--- config.mk ---
export PLATFORM = ihp-sg13g2
export DESIGN_NAME = muldiv_sequencer
export DESIGN_NICKNAME = d
export VERILOG_FILES = /design/src/rtl/muldiv_sequencer.sv
export SDC_FILE = /design/constraint.sdc
export NUM_CORES = 1
export LEC_CHECK = 0
export BUFFER_PORTS_ARGS = -buffer_cell sg13g2_buf_2
export CAP_MARGIN = 30
export CORE_MARGIN = 20
export CORE_UTILIZATION = 30
export DETAILED_ROUTE_END_ITERATION = 16
export PLACE_DENSITY = 0.57
export REMOVE_ABC_BUFFERS = 1
export SYNTH_ARGS = -nofsm -noshare
export SYNTH_HDL_FRONTEND = slang
export SYNTH_SLANG_ARGS = --single-unit
--- constraint.sdc ---
create_clock -name clk -period 3.8 [get_ports clk]
set_input_delay 0 -clock clk [delete_from_list [all_inputs] [get_ports clk]]
set_output_delay 0 -clock clk [all_outputs]
set_load 0.1 [all_outputs]
--- src/rtl/muldiv_sequencer.sv ---
// muldiv_sequencer
// Iterative unsigned MULTU/DIVU controller that borrows the EX-stage ALU for one
// operation per cycle and delivers the 64-bit result in HI/LO.
//
// Build option: MULDIV_DIV_EN
//   defined   - DIVU runs as a restoring divide (compare cycle + subtract cycle per bit)
//   undefined - divide hardware is absent; an accepted DIVU completes at once with HI=LO=0
//
// Ports:
//   clk, reset         clock, asynchronous active-high reset
//   start, op          request strobe, 0 = MULTU / 1 = DIVU
//   rs_val, rt_val     multiplicand/dividend, multiplier/divisor
//   alu_req            block owns the ALU this cycle
//   alu_a, alu_b       ALU operands (0 when not owning the ALU)
//   alu_ctrl           ALU control code (0 when not owning the ALU)
//   alu_result         combinational ALU result for the current operands
//   busy               pipeline stall while iterating
//   done               one-cycle pulse, hi/lo hold the new result
//   hi, lo             HI/LO result registers
//
// state   | meaning
// --------+-------------------------------------------------------------
// IDLE    | waiting for start
// MUL     | shift-add step: P_hi + (P_lo[0] ? M : 0), then shift right
// DIV_CMP | shift remainder left, compare against divisor (SLT)
// DIV_SUB | subtract divisor when it fits, set quotient bit
// DONE    | result visible on hi/lo, done pulse, may accept next start
module muldiv_sequencer #(
    parameter int         WIDTH   = 32,
    parameter logic [3:0] ALU_ADD = 4'b0010,
    parameter logic [3:0] ALU_SUB = 4'b0110,
    parameter logic [3:0] ALU_SLT = 4'b0111
) (
    input  logic             clk,
    input  logic             reset,
    input  logic             start,
    input  logic             op,
    input  logic [WIDTH-1:0] rs_val,
    input  logic [WIDTH-1:0] rt_val,
    output logic             alu_req,
    output logic [WIDTH-1:0] alu_a,
    output logic [WIDTH-1:0] alu_b,
    output logic [3:0]       alu_ctrl,
    input  logic [WIDTH-1:0] alu_result,
    output logic             busy,
    output logic             done,
    output logic [WIDTH-1:0] hi,
    output logic [WIDTH-1:0] lo
);

`ifdef MULDIV_DIV_EN
    typedef enum logic [2:0] {S_IDLE, S_MUL, S_DIV_CMP, S_DIV_SUB, S_DONE} state_t;
`else
    typedef enum logic [1:0] {S_IDLE, S_MUL, S_DONE} state_t;
`endif

    localparam logic [4:0] CNT_LAST = 5'(WIDTH - 1);

    state_t           state;
    logic [4:0]       cnt;
    logic [WIDTH-1:0] m;
    logic [WIDTH-1:0] p_hi;
    logic [WIDTH-1:0] p_lo;

    logic             mul_carry;
    logic [WIDTH-1:0] mul_hi_nx;
    logic [WIDTH-1:0] mul_lo_nx;

`ifdef MULDIV_DIV_EN
    logic [WIDTH-1:0] d;
    logic [WIDTH-1:0] q;
    logic [WIDTH-1:0] r;     // holds the shifted remainder Rs while in DIV_SUB
    logic             ovf;   // bit shifted out of r: Rs really exceeds WIDTH bits
    logic             lt;
    logic             take;
    logic [WIDTH-1:0] r_nx;
    logic [WIDTH-1:0] q_nx;
`endif

    always_comb begin
        alu_a    = '0;
        alu_b    = '0;
        alu_ctrl = '0;
        case (state)
            S_MUL: begin
                alu_a    = p_hi;
                alu_b    = p_lo[0] ? m : '0;
                alu_ctrl = ALU_ADD;
            end
`ifdef MULDIV_DIV_EN
            S_DIV_CMP: begin
                alu_a    = {r[WIDTH-2:0], q[WIDTH-1]};
                alu_b    = d;
                alu_ctrl = ALU_SLT;
            end
            S_DIV_SUB: begin
                alu_a    = r;
                alu_b    = d;
                alu_ctrl = ALU_SUB;
            end
`endif
            default: ;
        endcase
    end

    // The ALU has no carry-out, so an unsigned wrap of the add is detected here.
    assign mul_carry = (alu_result < p_hi);
    assign mul_hi_nx = {mul_carry, alu_result[WIDTH-1:1]};
    assign mul_lo_nx = {alu_result[0], p_lo[WIDTH-1:1]};

`ifdef MULDIV_DIV_EN
    assign take = ovf | ~lt;
    assign r_nx = take ? alu_result : r;
    assign q_nx = {q[WIDTH-1:1], take};
`endif

    always_ff @(posedge clk or posedge reset) begin
        if (reset) begin
            state   <= S_IDLE;
            cnt     <= '0;
            m       <= '0;
            p_hi    <= '0;
            p_lo    <= '0;
            alu_req <= 1'b0;
            busy    <= 1'b0;
            done    <= 1'b0;
            hi      <= '0;
            lo      <= '0;
`ifdef MULDIV_DIV_EN
            d       <= '0;
            q       <= '0;
            r       <= '0;
            ovf     <= 1'b0;
            lt      <= 1'b0;
`endif
        end else begin
            done <= 1'b0;
            case (state)
                S_IDLE, S_DONE: begin
                    if (start) begin
                        cnt <= '0;
                        if (!op) begin
                            m       <= rs_val;
                            p_lo    <= rt_val;
                            p_hi    <= '0;
                            busy    <= 1'b1;
                            alu_req <= 1'b1;
                            state   <= S_MUL;
                        end else begin
`ifdef MULDIV_DIV_EN
                            d <= rt_val;
                            q <= rs_val;
                            r <= '0;
                            if (rt_val == '0) begin
                                hi    <= rs_val;
                                lo    <= '1;
                                done  <= 1'b1;
                                state <= S_DONE;
                            end else begin
                                busy    <= 1'b1;
                                alu_req <= 1'b1;
                                state   <= S_DIV_CMP;
                            end
`else
                            hi    <= '0;
                            lo    <= '0;
                            done  <= 1'b1;
                            state <= S_DONE;
`endif
                        end
                    end else begin
                        state <= S_IDLE;
                    end
                end
                S_MUL: begin
                    p_hi <= mul_hi_nx;
                    p_lo <= mul_lo_nx;
                    cnt  <= cnt + 5'd1;
                    if (cnt == CNT_LAST) begin
                        hi      <= mul_hi_nx;
                        lo      <= mul_lo_nx;
                        done    <= 1'b1;
                        busy    <= 1'b0;
                        alu_req <= 1'b0;
                        state   <= S_DONE;
                    end
                end
`ifdef MULDIV_DIV_EN
                S_DIV_CMP: begin
                    r     <= {r[WIDTH-2:0], q[WIDTH-1]};
                    ovf   <= r[WIDTH-1];
                    lt    <= alu_result[0];
                    q     <= {q[WIDTH-2:0], 1'b0};
                    state <= S_DIV_SUB;
                end
                S_DIV_SUB: begin
                    r   <= r_nx;
                    q   <= q_nx;
                    cnt <= cnt + 5'd1;
                    if (cnt == CNT_LAST) begin
                        hi      <= r_nx;
                        lo      <= q_nx;
                        done    <= 1'b1;
                        busy    <= 1'b0;
                        alu_req <= 1'b0;
                        state   <= S_DONE;
                    end else begin
                        state <= S_DIV_CMP;
                    end
                end
`endif
                default: state <= S_IDLE;
            endcase
        end
    end

endmodule

==> metrics.md, run 1 <==
| Metric | Value |
|---|---|
| Antenna-violating nets left | 0 |
| Max-fanout violation count | 1 |
| Mux cell area share after synthesis | 0.0404 |
| Crit end category | output pin |
| Leakage | 1850 nW |
| Final worst-path cycle share | 0.606 |
| Proportion of layout cells with a drive suffix above 1 | 0.229 |
| Largest family of logic cells by synthesized area | simple AND/OR/NAND/NOR gates |
| Placement Setup Slack | 1870 ps |
| Via-to-Cell Ratio | 5.57 |
| Metal2 WL | 19000 um |
| I/O Pins | 235 |
| Slew Limit Fails | 0 |
| Metal3 wire length | 16200 um |
| Largest net degree at the start of global routing | 17 |
| Routability cong. | 0.530 |
| Crit path from | state[0] |
| VDD IR max | 5.23 mV |
| Cell mode on critical path | buf_1 |
| Reg-to-reg endpoint | p_lo[23] |
| Outcome | complete, but fails checks |
| Hold Crit Start | rs_val[3] |
| CP startpoint kind | flop |
| Commonest cells after routing, fill and taps aside | buf_2, dfrbpq_1, inv_1 |
| Peak fanout along the critical path | 8 |
| MaxCap Viol Count | 0 |
| Setup violators final | 0 |
| Area contributors post-synth | dfrbpq_1, and2_1, a22oi_1, o21ai_1, mux2_1 |
| Sw power | 2.26 mW |
| Worst Setup EP | alu_ctrl[1] |
| Worst path max stage delay | 250 ps |
| Post-Syn Area per Cell | 17.5 sq um |
| Seq pwr share | 0.454 |
| Post-synthesis cell area | 14400 sq um |
| Fill count | 2829 |
| Drt wl/cell | 28.5 um |
| Seq cells post-synth | 169 |
| Dpl hpwl | 28100 um |
| Critical R2R Launch | state[0] |
| Core Rows | 57 |
| Yosys warns | 1 |
| RSZ-0062 raised after global routing | false |
| Share of the synthesized area in the top cell type | 0.576 |
| Most common cell after layout, fill and taps aside | buf_2 |
| Yosys cell types | 35 |
| Post-CTS setup buffers | 0 |
| Htree depth | 5 |
| Critical-path top delay cell | buf_2 |
| Clock share of power | 0.254 |
| PD cells | 367 nW/um^2 |
| Drt initial violations | 218 |
| Area of the core | 47100 sq um |
| Vias in the first global route | 7592 |
| Syn-to-layout area delta | 37.9% |
| Clk_skew | 26.7 ps |
| Final Hold Vio Count | 0 |
| Root buffer cell | buf_8 |
| Gate power share | 0.292 |
| Worst-Skew Late Latency | 390 ps |
| Reg2reg path depth | 12 |
| Crit path DAT | 2300 ps |
| Simple-Gate Fraction of Synth Area | 0.156 |
| Total Negative Setup Slacks | 0 ps |
| Cell taking the most area after synthesis | dfrbpq_1 |
| CP required | 3800 ps |
| Gr ovfl total | 0 |
| Register area share after synthesis | 0.576 |
| DIE AREA | 67100 sq um |
| Sink count of the clock tree | 169 |
| Compound-Gate Fraction of Synth Area | 0.142 |
| Die Span X | 259 um |
| Int Power | 5.03 mW |
| WS Path Type | reg -> out |
| First-pass GRT wire length | 53600 um |
| Net Sw Frac | 0.310 |
| Synth Instances | 823 |
| Die height | 259 um |
| Post-route DRC | 0 |
| TritonCTS Buffers | 49 |
| Max-slew headroom | 0.803 |
| WL Metal4 | 713 um |
| Vias | 6997 |
| Internal reg-to-reg setup slack | 1890 ps |
| Initial Utilization | 0.306 |
| CTS tree | done |
| XOR/XNOR share of the synthesized area | 0.00707 |
| Diodes inserted | 0 |
| Port bufs | 231 |
| N_taps | 0 |
| Cells along the critical path | nand2b_1 -> inv_4 -> buf_1 -> buf_1 -> buf_1 -> buf_1 -> buf_1 -> buf_1 -> buf_1 -> buf_1 -> buf_2 |
| Final min period | 2300 ps |
| Worst hold path class | in -> reg |
| Failing checks | fanout limit |
| Fin nets | 1349 |
| Slew @ Worst Pin | 494 ps |
| Min setup slack post-route | 1500 ps |
| All-layer global routing usage | 0.0697 |
| Fmax | 0.434 GHz |
| 1st-pass router iterations | 4 |
| Clock tree buffer depth | 3 |
| CTS clock-pin slew for the worst setup and hold paths | 30 ps |
| Initial antenna violation count | 0 |
| Total wire length | 35800 um |
==> critical path, delay by kind of cell, from the launching register on <==
kind | cells | cell delay, ps
and+or+nand+nor | 1 | 160
DFF | 1 | 210
buffers and inverters | 10 | 1550
==> registers in the layout (all words and copies together) (netlist names) <==
signal  count
hi         32
lo         32
m          32
p_hi       32
p_lo       32
cnt         5
state       2
busy        1
done        1
==> metrics by stage <==
step | utilization | cell area [sq um] | hold slack [ps] | power [mW] | std cells
global placement | 0.354 | 16700 | 189 | 5.37 | 1099
detailed placement | 0.354 | 16700 | 191 | 5.40 | 1099
finish | 0.421 | 19800 | 164 | 7.29 | 1256
global route | 0.421 | 19800 | 38.2 | 7.61 | 1256
CTS | 0.421 | 19800 | 146 | 7.33 | 1256
floorplan | - | 13800 | 95.6 | 4.84 | 768
==> cells in the mapped netlist <==
| cell type | number |
|---|---|
| buf_8 | 3 |
| or4_1 | 1 |
| tielo | 1 |
| nor2b_2 | 2 |
| buf_1 | 30 |
| and4_1 | 1 |
| o21ai_1 | 78 |
| inv_1 | 103 |
| nor2_1 | 16 |
| nand3b_1 | 2 |
| or3_1 | 2 |
| mux2_1 | 32 |
| or2_1 | 1 |
| xor2_1 | 5 |
| a221oi_1 | 7 |
| nor3_1 | 8 |
| nand4_1 | 1 |
| and3_1 | 2 |
| nor2b_1 | 23 |
| a21oi_2 | 1 |
| nand2b_2 | 1 |
| nand2_1 | 38 |
| xnor2_1 | 2 |
| inv_4 | 1 |
| nand3_1 | 29 |
| nor4_2 | 1 |
| nand2b_1 | 28 |
| buf_2 | 14 |
| a21oi_1 | 37 |
| and2_1 | 92 |
| a22oi_1 | 69 |
| a21o_1 | 10 |
| nor4_1 | 3 |
| buf_4 | 10 |
| dfrbpq_1 | 169 |
==> logic make-up (layout without fill, tap and decap cells) <==
group                     count (synthesis)  count (layout)
AOI/OAI and AO/OA                       202             202
xor gates and xnor gates                  7               7
buffers and inverters                   161             592
DFF                                     169             169
muxes                                    32              32
other                                     1               3
and+or+nand+nor                         251             251
==> worst min path at each step <==
stage	slack, ps	end	depth (start not counted)
after floorplan	100	p_lo[31]	2
after global placement	190	m[12]	2
after detailed placement	190	m[9]	2
after CTS	150	m[31]	3
after global routing	40	m[3]	3
final	160	m[3]	3
==> metal layers <==
layer / part of all wire / vias to the layer above / GRT usage
Metal5: 0 / - / 0
Metal1: - / 3737 / -
Metal4: 0.020 / 2 / 0.000326
Metal3: 0.45 / 75 / 0.116
Metal2: 0.53 / 3183 / 0.168
==> power groups by stage <==
stage               registers, mW  clock network, mW  logic [mW]
global placement             3.32                  0        2.05
global route                 3.35               1.97        2.28
floorplan                    3.29                  0        1.55
finish                       3.31               1.85        2.13
CTS                          3.31               1.88        2.14
detailed placement           3.33                  0        2.07
==> final cells by class <==
class / instances / area [sq um] / share of cell area
multi-input combinational: 492 / 4960 / 0.250
inverter: 104 / 572 / 0.0288
clock buffer: 49 / 1500 / 0.0758
sequential: 169 / 8280 / 0.417
clock inverter: 9 / 49.0 / 0.00247
tie: 3 / 21.8 / 0.00110
timing repair buffer: 430 / 4440 / 0.224
==> what timing repair did <==
action	CTS	global route
hold buffers	99	0
hold endpoints to repair	137	0
gates resized for setup	0	0
Note: power is estimated with default switching activity, not from simulation.
==> inputs of run 2 (changes only) <==
--- a/config.mk
+++ b/config.mk
@@ -5,12 +5,13 @@
 export SDC_FILE = /design/constraint.sdc
 export NUM_CORES = 1
 export LEC_CHECK = 0
+export ABC_AREA = 1
 export BUFFER_PORTS_ARGS = -buffer_cell sg13g2_buf_2
 export CAP_MARGIN = 30
 export CORE_MARGIN = 20
 export CORE_UTILIZATION = 30
 export DETAILED_ROUTE_END_ITERATION = 16
-export PLACE_DENSITY = 0.57
+export PLACE_DENSITY = 0.59
 export REMOVE_ABC_BUFFERS = 1
 export SYNTH_ARGS = -nofsm -noshare
 export SYNTH_HDL_FRONTEND = slang
==> constraint.sdc (replaced) <==
create_clock -name clk -period 1.97 [get_ports clk]
set_input_delay 0 -clock clk [delete_from_list [all_inputs] [get_ports clk]]
set_output_delay 0 -clock clk [all_outputs]
set_load 0.1 [all_outputs]
==> run 2 against run 1 <==
Effect of this change: sequential power is 110% higher; the run still ends with fanout limit unresolved; sequential share of layout area decreased by 1.1 points; combinational power grew to 3.3 times the previous value; core utilization rose by 1.1 points; synthesized area about the same.
==> metrics.md, run 2 <==
| Metric | Value |
|---|---|
| Outcome | complete, but fails checks |
| Failing checks | fanout limit |
| 1st-pass router iterations | 4 (unchanged) |
| Clk_skew | 13.9 ps (-12.8 ps) |
| Largest net degree at the start of global routing | 17 (unchanged) |
| I/O Pins | 235 (unchanged) |
| Ys flop type | dfrbpq_1 |
| Crit end category | output pin |
| Share of the synthesized area in the top cell type | 0.576 (about the same) |
| Max-slew headroom | 0.882 (+0.0792) |
| Area of the core | 47100 sq um (unchanged) |
| All-layer global routing usage | 0.0707 (+0.00101) |
| Register area share after synthesis | 0.576 (about the same) |
| CTS tree | done |
| Cells along the critical path | nor2b_1 -> inv_4 -> buf_1 -> buf_1 -> buf_1 -> buf_1 -> buf_1 -> nor2_1 -> buf_4 |
| Critical path depth | 9 (-2) |
| Sink count of the clock tree | 169 (unchanged) |
| DIE AREA | 67000 sq um (about the same) |
| Drt wl/cell | 27.0 um (-5.4%) |
| Die height | 259 um (about the same) |
| Post-Syn Area per Cell | 15.9 sq um (-9.1%) |
| Top cells by count, synth | nand2_1, dfrbpq_1, nor2_1 |
| Routability cong. | 0.558 (+5.3%) |
| WS Path Type | reg -> out |
| Root buffer cell | buf_8 |
| Via-to-Cell Ratio | 5.43 (-2.5%) |
| Initial antenna violation count | 0 (unchanged) |
| Yosys warns | 1 (unchanged) |
| Proportion of layout cells with a drive suffix above 1 | 0.234 (+0.00455) |
| Core Rows | 57 (unchanged) |
| Reg2reg path depth | 7 (-5) |
| Post-synthesis cell area | 14400 sq um (about the same) |
| Most common cell after layout, fill and taps aside | buf_2 |
| Crit path DAT | 1810 ps (-490 ps) |
| Fin util | 0.433 (+0.0112) |
| Die Span X | 259 um (about the same) |
| CP Buf/Inv Count | 7 (-3) |
| Commonest cells after routing, fill and taps aside | buf_2, nand2_1, dfrbpq_1 |
| PD cells | 871 nW/um^2 (+140%) |
| N_taps | 0 (unchanged) |
| Cell taking the most area after synthesis | dfrbpq_1 |
| Diodes inserted | 0 (unchanged) |
| Vias in the first global route | 7865 (+3.6%) |
| Area contributors post-synth | dfrbpq_1, nand2_1, nor2_1, o21ai_1, nand3_1 |
| CP top delay family | buffers and inverters |
| Worst hold path class | in -> reg |
| Initial Utilization | 0.305 (about the same) |
| Fill count | 2839 (+0.35%) |
| Non-filler cells, final | 1347 (+7.2%) |
| Gr ovfl total | 0 (unchanged) |
| Antenna-violating nets left | 0 (unchanged) |
| Fmax | 0.552 GHz |
| Total wire length | 36400 um (+1.5%) |
| CP required | 1970 ps (-1830 ps) |
| Syn-to-layout area delta | 41.6% |
| Cell mode on critical path | buf_1 |
| MaxCap Viol Count | 0 (unchanged) |
| Critical-path top delay cell | buf_4 |
| Final worst-path cycle share | 0.919 |
| Clock tree buffer depth | 3 (unchanged) |
| Leakage | 1830 nW (-1.3%) |
| Design area | 20400 sq um (+2.7%) |
| First-pass GRT wire length | 54500 um (+1.8%) |
| Fin nets | 1440 (+6.7%) |
| CTS clock-pin slew for the worst setup and hold paths | 30 ps (about the same) |
| Vias | 7319 (+4.6%) |
| Worst-Skew Late Latency | 380 ps (about the same) |
| Dpl hpwl | 28600 um (+1.9%) |
| Max-fanout violation count | 1 (unchanged) |
| CP startpoint kind | flop |
| Hold Crit Depth | 6 (+3) |
| Seq cells post-synth | 169 (unchanged) |
| Top-count cell post-synth | nand2_1 |
| Synth Instances | 905 (+10%) |
| Post-CTS setup buffers | 0 (unchanged) |
| Slew @ Worst Pin | 295 ps (-199 ps) |
| Setup violators final | 0 (unchanged) |
| VDD IR max | 11.6 mV (+120%) |
| TritonCTS Buffers | 49 (unchanged) |
| Final Hold Vio Count | 0 (unchanged) |
| Drt initial violations | 248 (+14%) |
| Peak fanout along the critical path | 8 (unchanged) |
| RSZ-0062 raised after global routing | false |
| Tot Pwr | 17.7 mW (+140%) |
| Slew Limit Fails | 0 (unchanged) |
| Post-route DRC | 0 (unchanged) |
| Htree depth | 5 (unchanged) |
| Final min period | 1810 ps |
| Placed Cells | 1191 (+8.4%) |
| Port bufs | 231 (unchanged) |
| Yosys cell types | 33 (-5.7%) |
| Worst path max stage delay | 190 ps (-60 ps) |
| DP Area | 17200 sq um (+3.2%) |
## run 2: what timing repair did
action | in CTS | in global routing
endpoints found under the setup margin | 0 | 1
hold endpoints to repair | 129 | 0
hold buffers | 98 | 0
gates resized for setup | 0 | 1
## run 2: per-layer routing
layer / vias up / track usage / share of wire / wire (um)
Metal3: 83 / 0.123 / 0.48 / 17500
Metal5: - / 0 / 0.00052 / 19
Metal2: 3319 / 0.164 / 0.51 / 18500
Metal1: 3915 / - / - / -
Metal4: 2 / 0 / 0.0091 / 331
## run 2: final cells by class
type	count	area [sq um]	share of cell area
Sequential cell	169	8280	0.407
Timing Repair Buffer	438	5030	0.247
Multi-Input combinational cell	579	4900	0.241
Clock buffer	49	1500	0.0739
Inverter	100	575	0.0283
Clock inverter	9	49.0	0.00241
Tie cell	3	21.8	0.00107
## run 2: worst paths after layout
path	slack, ps	endpoint	start
min in group asynchronous	90	done	reset
min	40	p_lo[0]	op
max	160	alu_a[1]	state[0]
min reg2reg	290	lo[5]	lo[5]
max reg2reg	350	p_lo[31]	state[0]
max in group asynchronous	1280	p_hi[19]	reset
## run 2: cell families (layout without fill, tap and decap cells)
group                  after synthesis  in the layout  share of synthesized area
AO/OA/AOI/OAI                      159            159                      0.107
XOR/XNOR                             2              2                    0.00202
buffers and inverters              156            596                     0.0826
flip-flops                         169            169                      0.576
multiplexers                         1              1                    0.00126
other                                1              3                   0.000505
AND/OR/NAND/NOR                    417            417                      0.231
## run 2: metrics by stage
step / hold WS, ps / setup TNS [ps] / setup WS [ps]
2_1_floorplan: 114 / -610700 / -3110
3_3_place_gp: 176 / 0 / 443
4_1_cts: 43.5 / 0 / 102
5_1_grt: 54.2 / 0 / 9.65
3_5_place_dp: 180 / 0 / 386
6_report: 42.6 / 0 / 159
## run 2: worst reg2reg max path: cells and delay by family (launching register included)
| kind | cells | stage delay [ps] |
|---|---|---|
| buf+inv | 4 | 1000 |
| flops | 1 | 180 |
| simple gates | 3 | 310 |
## run 2: power by group
part           total, mW  internal [mW]  switching, mW
sequential          7.09           6.66          0.432
clock               3.57           2.42           1.14
combinational       7.06           1.87           5.19
==> inputs of run 3 (changes only) <==
--- a/config.mk
+++ b/config.mk
@@ -11,7 +11,7 @@
 export CORE_MARGIN = 20
 export CORE_UTILIZATION = 30
 export DETAILED_ROUTE_END_ITERATION = 16
-export PLACE_DENSITY = 0.59
+export PLACE_DENSITY = 0.57
 export REMOVE_ABC_BUFFERS = 1
 export SYNTH_ARGS = -nofsm -noshare
 export SYNTH_HDL_FRONTEND = slang
==> constraint.sdc (replaced) <==
create_clock -name clk -period 2.1 [get_ports clk]
set_input_delay 0 -clock clk [delete_from_list [all_inputs] [get_ports clk]]
set_output_delay 0 -clock clk [all_outputs]
set_load 0.1 [all_outputs]
==> run 3 against run 2 <==
Effect of this change: the run still ends with fanout limit unresolved; via count up 0.16%; die area unchanged; worst hold slack worse by 25 ps; register-to-register slack better by 170 ps; clock power down 6.7%; critical path depth unchanged; setup slack better by 92 ps; sequential cell count unchanged.
==> metrics.md, run 3 (synthesis gave the netlist of run 2 again) <==
| Metric | Value |
|---|---|
| Dpl hpwl | 28600 um (about the same) |
| CP top delay family | buffers and inverters |
| Crit end category | output pin |
| RSZ-0062 raised after global routing | false |
| CTS clock-pin slew for the worst setup and hold paths | 30 ps (about the same) |
| Total Negative Setup Slacks | 0 ps (unchanged) |
| Crit path DAT | 1850 ps (+40 ps) |
| Commonest cells after routing, fill and taps aside | buf_2, nand2_1, dfrbpq_1 |
| N_taps | 0 (unchanged) |
| Clk_skew | 7.06 ps (-6.82 ps) |
| CP startpoint kind | flop |
| Outcome | complete, but fails checks |
| PD cells | 816 nW/um^2 (-6.3%) |
| Diodes inserted | 0 (unchanged) |
| Worst path max stage delay | 180 ps (about the same) |
| Min setup slack post-route | 251 ps (+91.6 ps) |
| Worst-Skew Late Latency | 370 ps (about the same) |
| Initial antenna violation count | 0 (unchanged) |
| Clock tree buffer depth | 3 (unchanged) |
| Max-slew headroom | 0.845 (-0.0374) |
| Die height | 259 um (unchanged) |
| Setup violators final | 0 (unchanged) |
| Syn-to-layout area delta | 42.9% |
| Via-to-Cell Ratio | 5.47 (+0.61%) |
| Critical-path top delay cell | dfrbpq_1 |
| Drt initial violations | 290 (+17%) |
| All-layer global routing usage | 0.0706 (-0.0000865) |
| CP required | 2100 ps (+130 ps) |
| Post-route DRC | 0 (unchanged) |
| Antenna-violating nets left | 0 (unchanged) |
| Area of the core | 47100 sq um (unchanged) |
| Gr ovfl total | 0 (unchanged) |
| First-pass GRT wire length | 54400 um (-0.20%) |
| Die Span X | 259 um (unchanged) |
| Hold Crit Depth | 6 (unchanged) |
| Htree depth | 5 (unchanged) |
| Failing checks | fanout limit |
| Peak fanout along the critical path | 8 (unchanged) |
| DIE AREA | 67000 sq um (unchanged) |
| Slew @ Worst Pin | 389 ps (+93.7 ps) |
| Fmax | 0.541 GHz |
| DP Area | 17400 sq um (+1.2%) |
| Root buffer cell | buf_8 |
| Vias | 7331 (+0.16%) |
| Drt wl/cell | 27.1 um (+0.60%) |
| CTS tree | done |
| Routability cong. | 0.557 (-0.21%) |
| Most common cell after layout, fill and taps aside | buf_2 |
| Final Hold Vio Count | 0 (unchanged) |
| Slew Limit Fails | 0 (unchanged) |
| Cell mode on critical path | buf_1 |
| Reg2reg path depth | 7 (unchanged) |
| TritonCTS Buffers | 49 (unchanged) |
| Fill count | 2794 (-1.6%) |
| VDD IR max | 14.2 mV (+22%) |
| Final worst-path cycle share | 0.881 |
| Fin nets | 1434 (-0.42%) |
| Worst hold path class | in -> reg |
| Design area | 20500 sq um (+0.89%) |
| Max-fanout violation count | 1 (unchanged) |
| Total wire length | 36400 um (+0.15%) |
| Placement Setup Slack | 453 ps (+67.0 ps) |
| Largest net degree at the start of global routing | 17 (unchanged) |
| CP Buf/Inv Count | 7 (unchanged) |
| Leakage | 1830 nW (about the same) |
| WS Path Type | reg -> out |
| Sink count of the clock tree | 169 (unchanged) |
| Cells along the critical path | nor2b_2 -> inv_4 -> buf_1 -> buf_1 -> buf_1 -> buf_1 -> buf_1 -> nor2_1 -> buf_16 |
| Post-CTS setup buffers | 0 (unchanged) |
| I/O Pins | 235 (unchanged) |
| Initial Utilization | 0.305 (unchanged) |
| 1st-pass router iterations | 4 (unchanged) |
| MaxCap Viol Count | 0 (unchanged) |
| Vias in the first global route | 7905 (+0.51%) |
| Critical path depth | 9 (unchanged) |
| Final min period | 1850 ps |
| Core Rows | 57 (unchanged) |
| Port bufs | 231 (unchanged) |
| Proportion of layout cells with a drive suffix above 1 | 0.234 (+0.000301) |
[run 3: changes by cell type in the layout (fill, tap and decap cells not counted)]
cell / change
buf_2: -7
nor2b_2: +1
buf_4: -1
buf_1: -3
nor2b_1: -1
buf_8: -1
buf_16: +7
dlygate4sd3_1: -1
[run 3: layout make-up]
class                      count  area (sq um)  area share
sequential                   169          8280       0.403
timing repair buffer         432          5210       0.254
multi-input combinational    579          4900       0.239
clock buffer                  49          1500      0.0732
inverter                     100           575      0.0280
clock inverter                 9          49.0     0.00238
tie                            3          21.8     0.00106
[run 3: through the flow]
stage,hold WS (ps),power [mW],std cells,utilization
final,17.3,16.8,1341,0.437
after global routing,68.8,17.5,1341,0.437
after CTS,2.12,16.9,1341,0.436
after detailed placement,178,13.4,1186,0.370
after global placement,175,13.3,1186,0.370
after floorplan,114,11.3,851,-
[run 3: path summary, 6_finish.rpt]
path,start,to,slack [ps]
setup / recovery,state[0],alu_a[13],250
hold / removal,op,p_lo[1],20
setup reg to reg,state[0],p_lo[31],520
hold reg to reg,lo[9],lo[9],290
max in group asynchronous,reset,lo[22],1390
min in group asynchronous,reset,p_lo[26],130
[run 3: power breakdown]
group	total (mW)	switching, mW	internal (mW)
Combinational	6.75	4.88	1.86
Sequential	6.68	0.428	6.25
Clock	3.33	1.06	2.27
Total	16.8	6.37	10.4
[run 3: per-layer routing]
layer,routed length [um],global-route usage
Metal5,0,0
Metal4,291,0
Metal3,18300,0.128
Metal2,17800,0.157
[run 3: worst register-to-register path, stage by stage, from the launching register on]
cell and delay [ps]:
dfrbpq_1 180, nor2b_2 110, buf_1 120, nor2_1 330, buf_1 250, nand2_1 70, nand3_1 40, dlygate4sd3_1 370
[run 3: what timing repair did]
| action | CTS | global route |
|---|---|---|
| endpoints found under the hold margin | 129 | 0 |
| hold buffers | 97 | 0 |
| resized for setup | 0 | 1 |
| setup endpoints to repair | 0 | 4 |
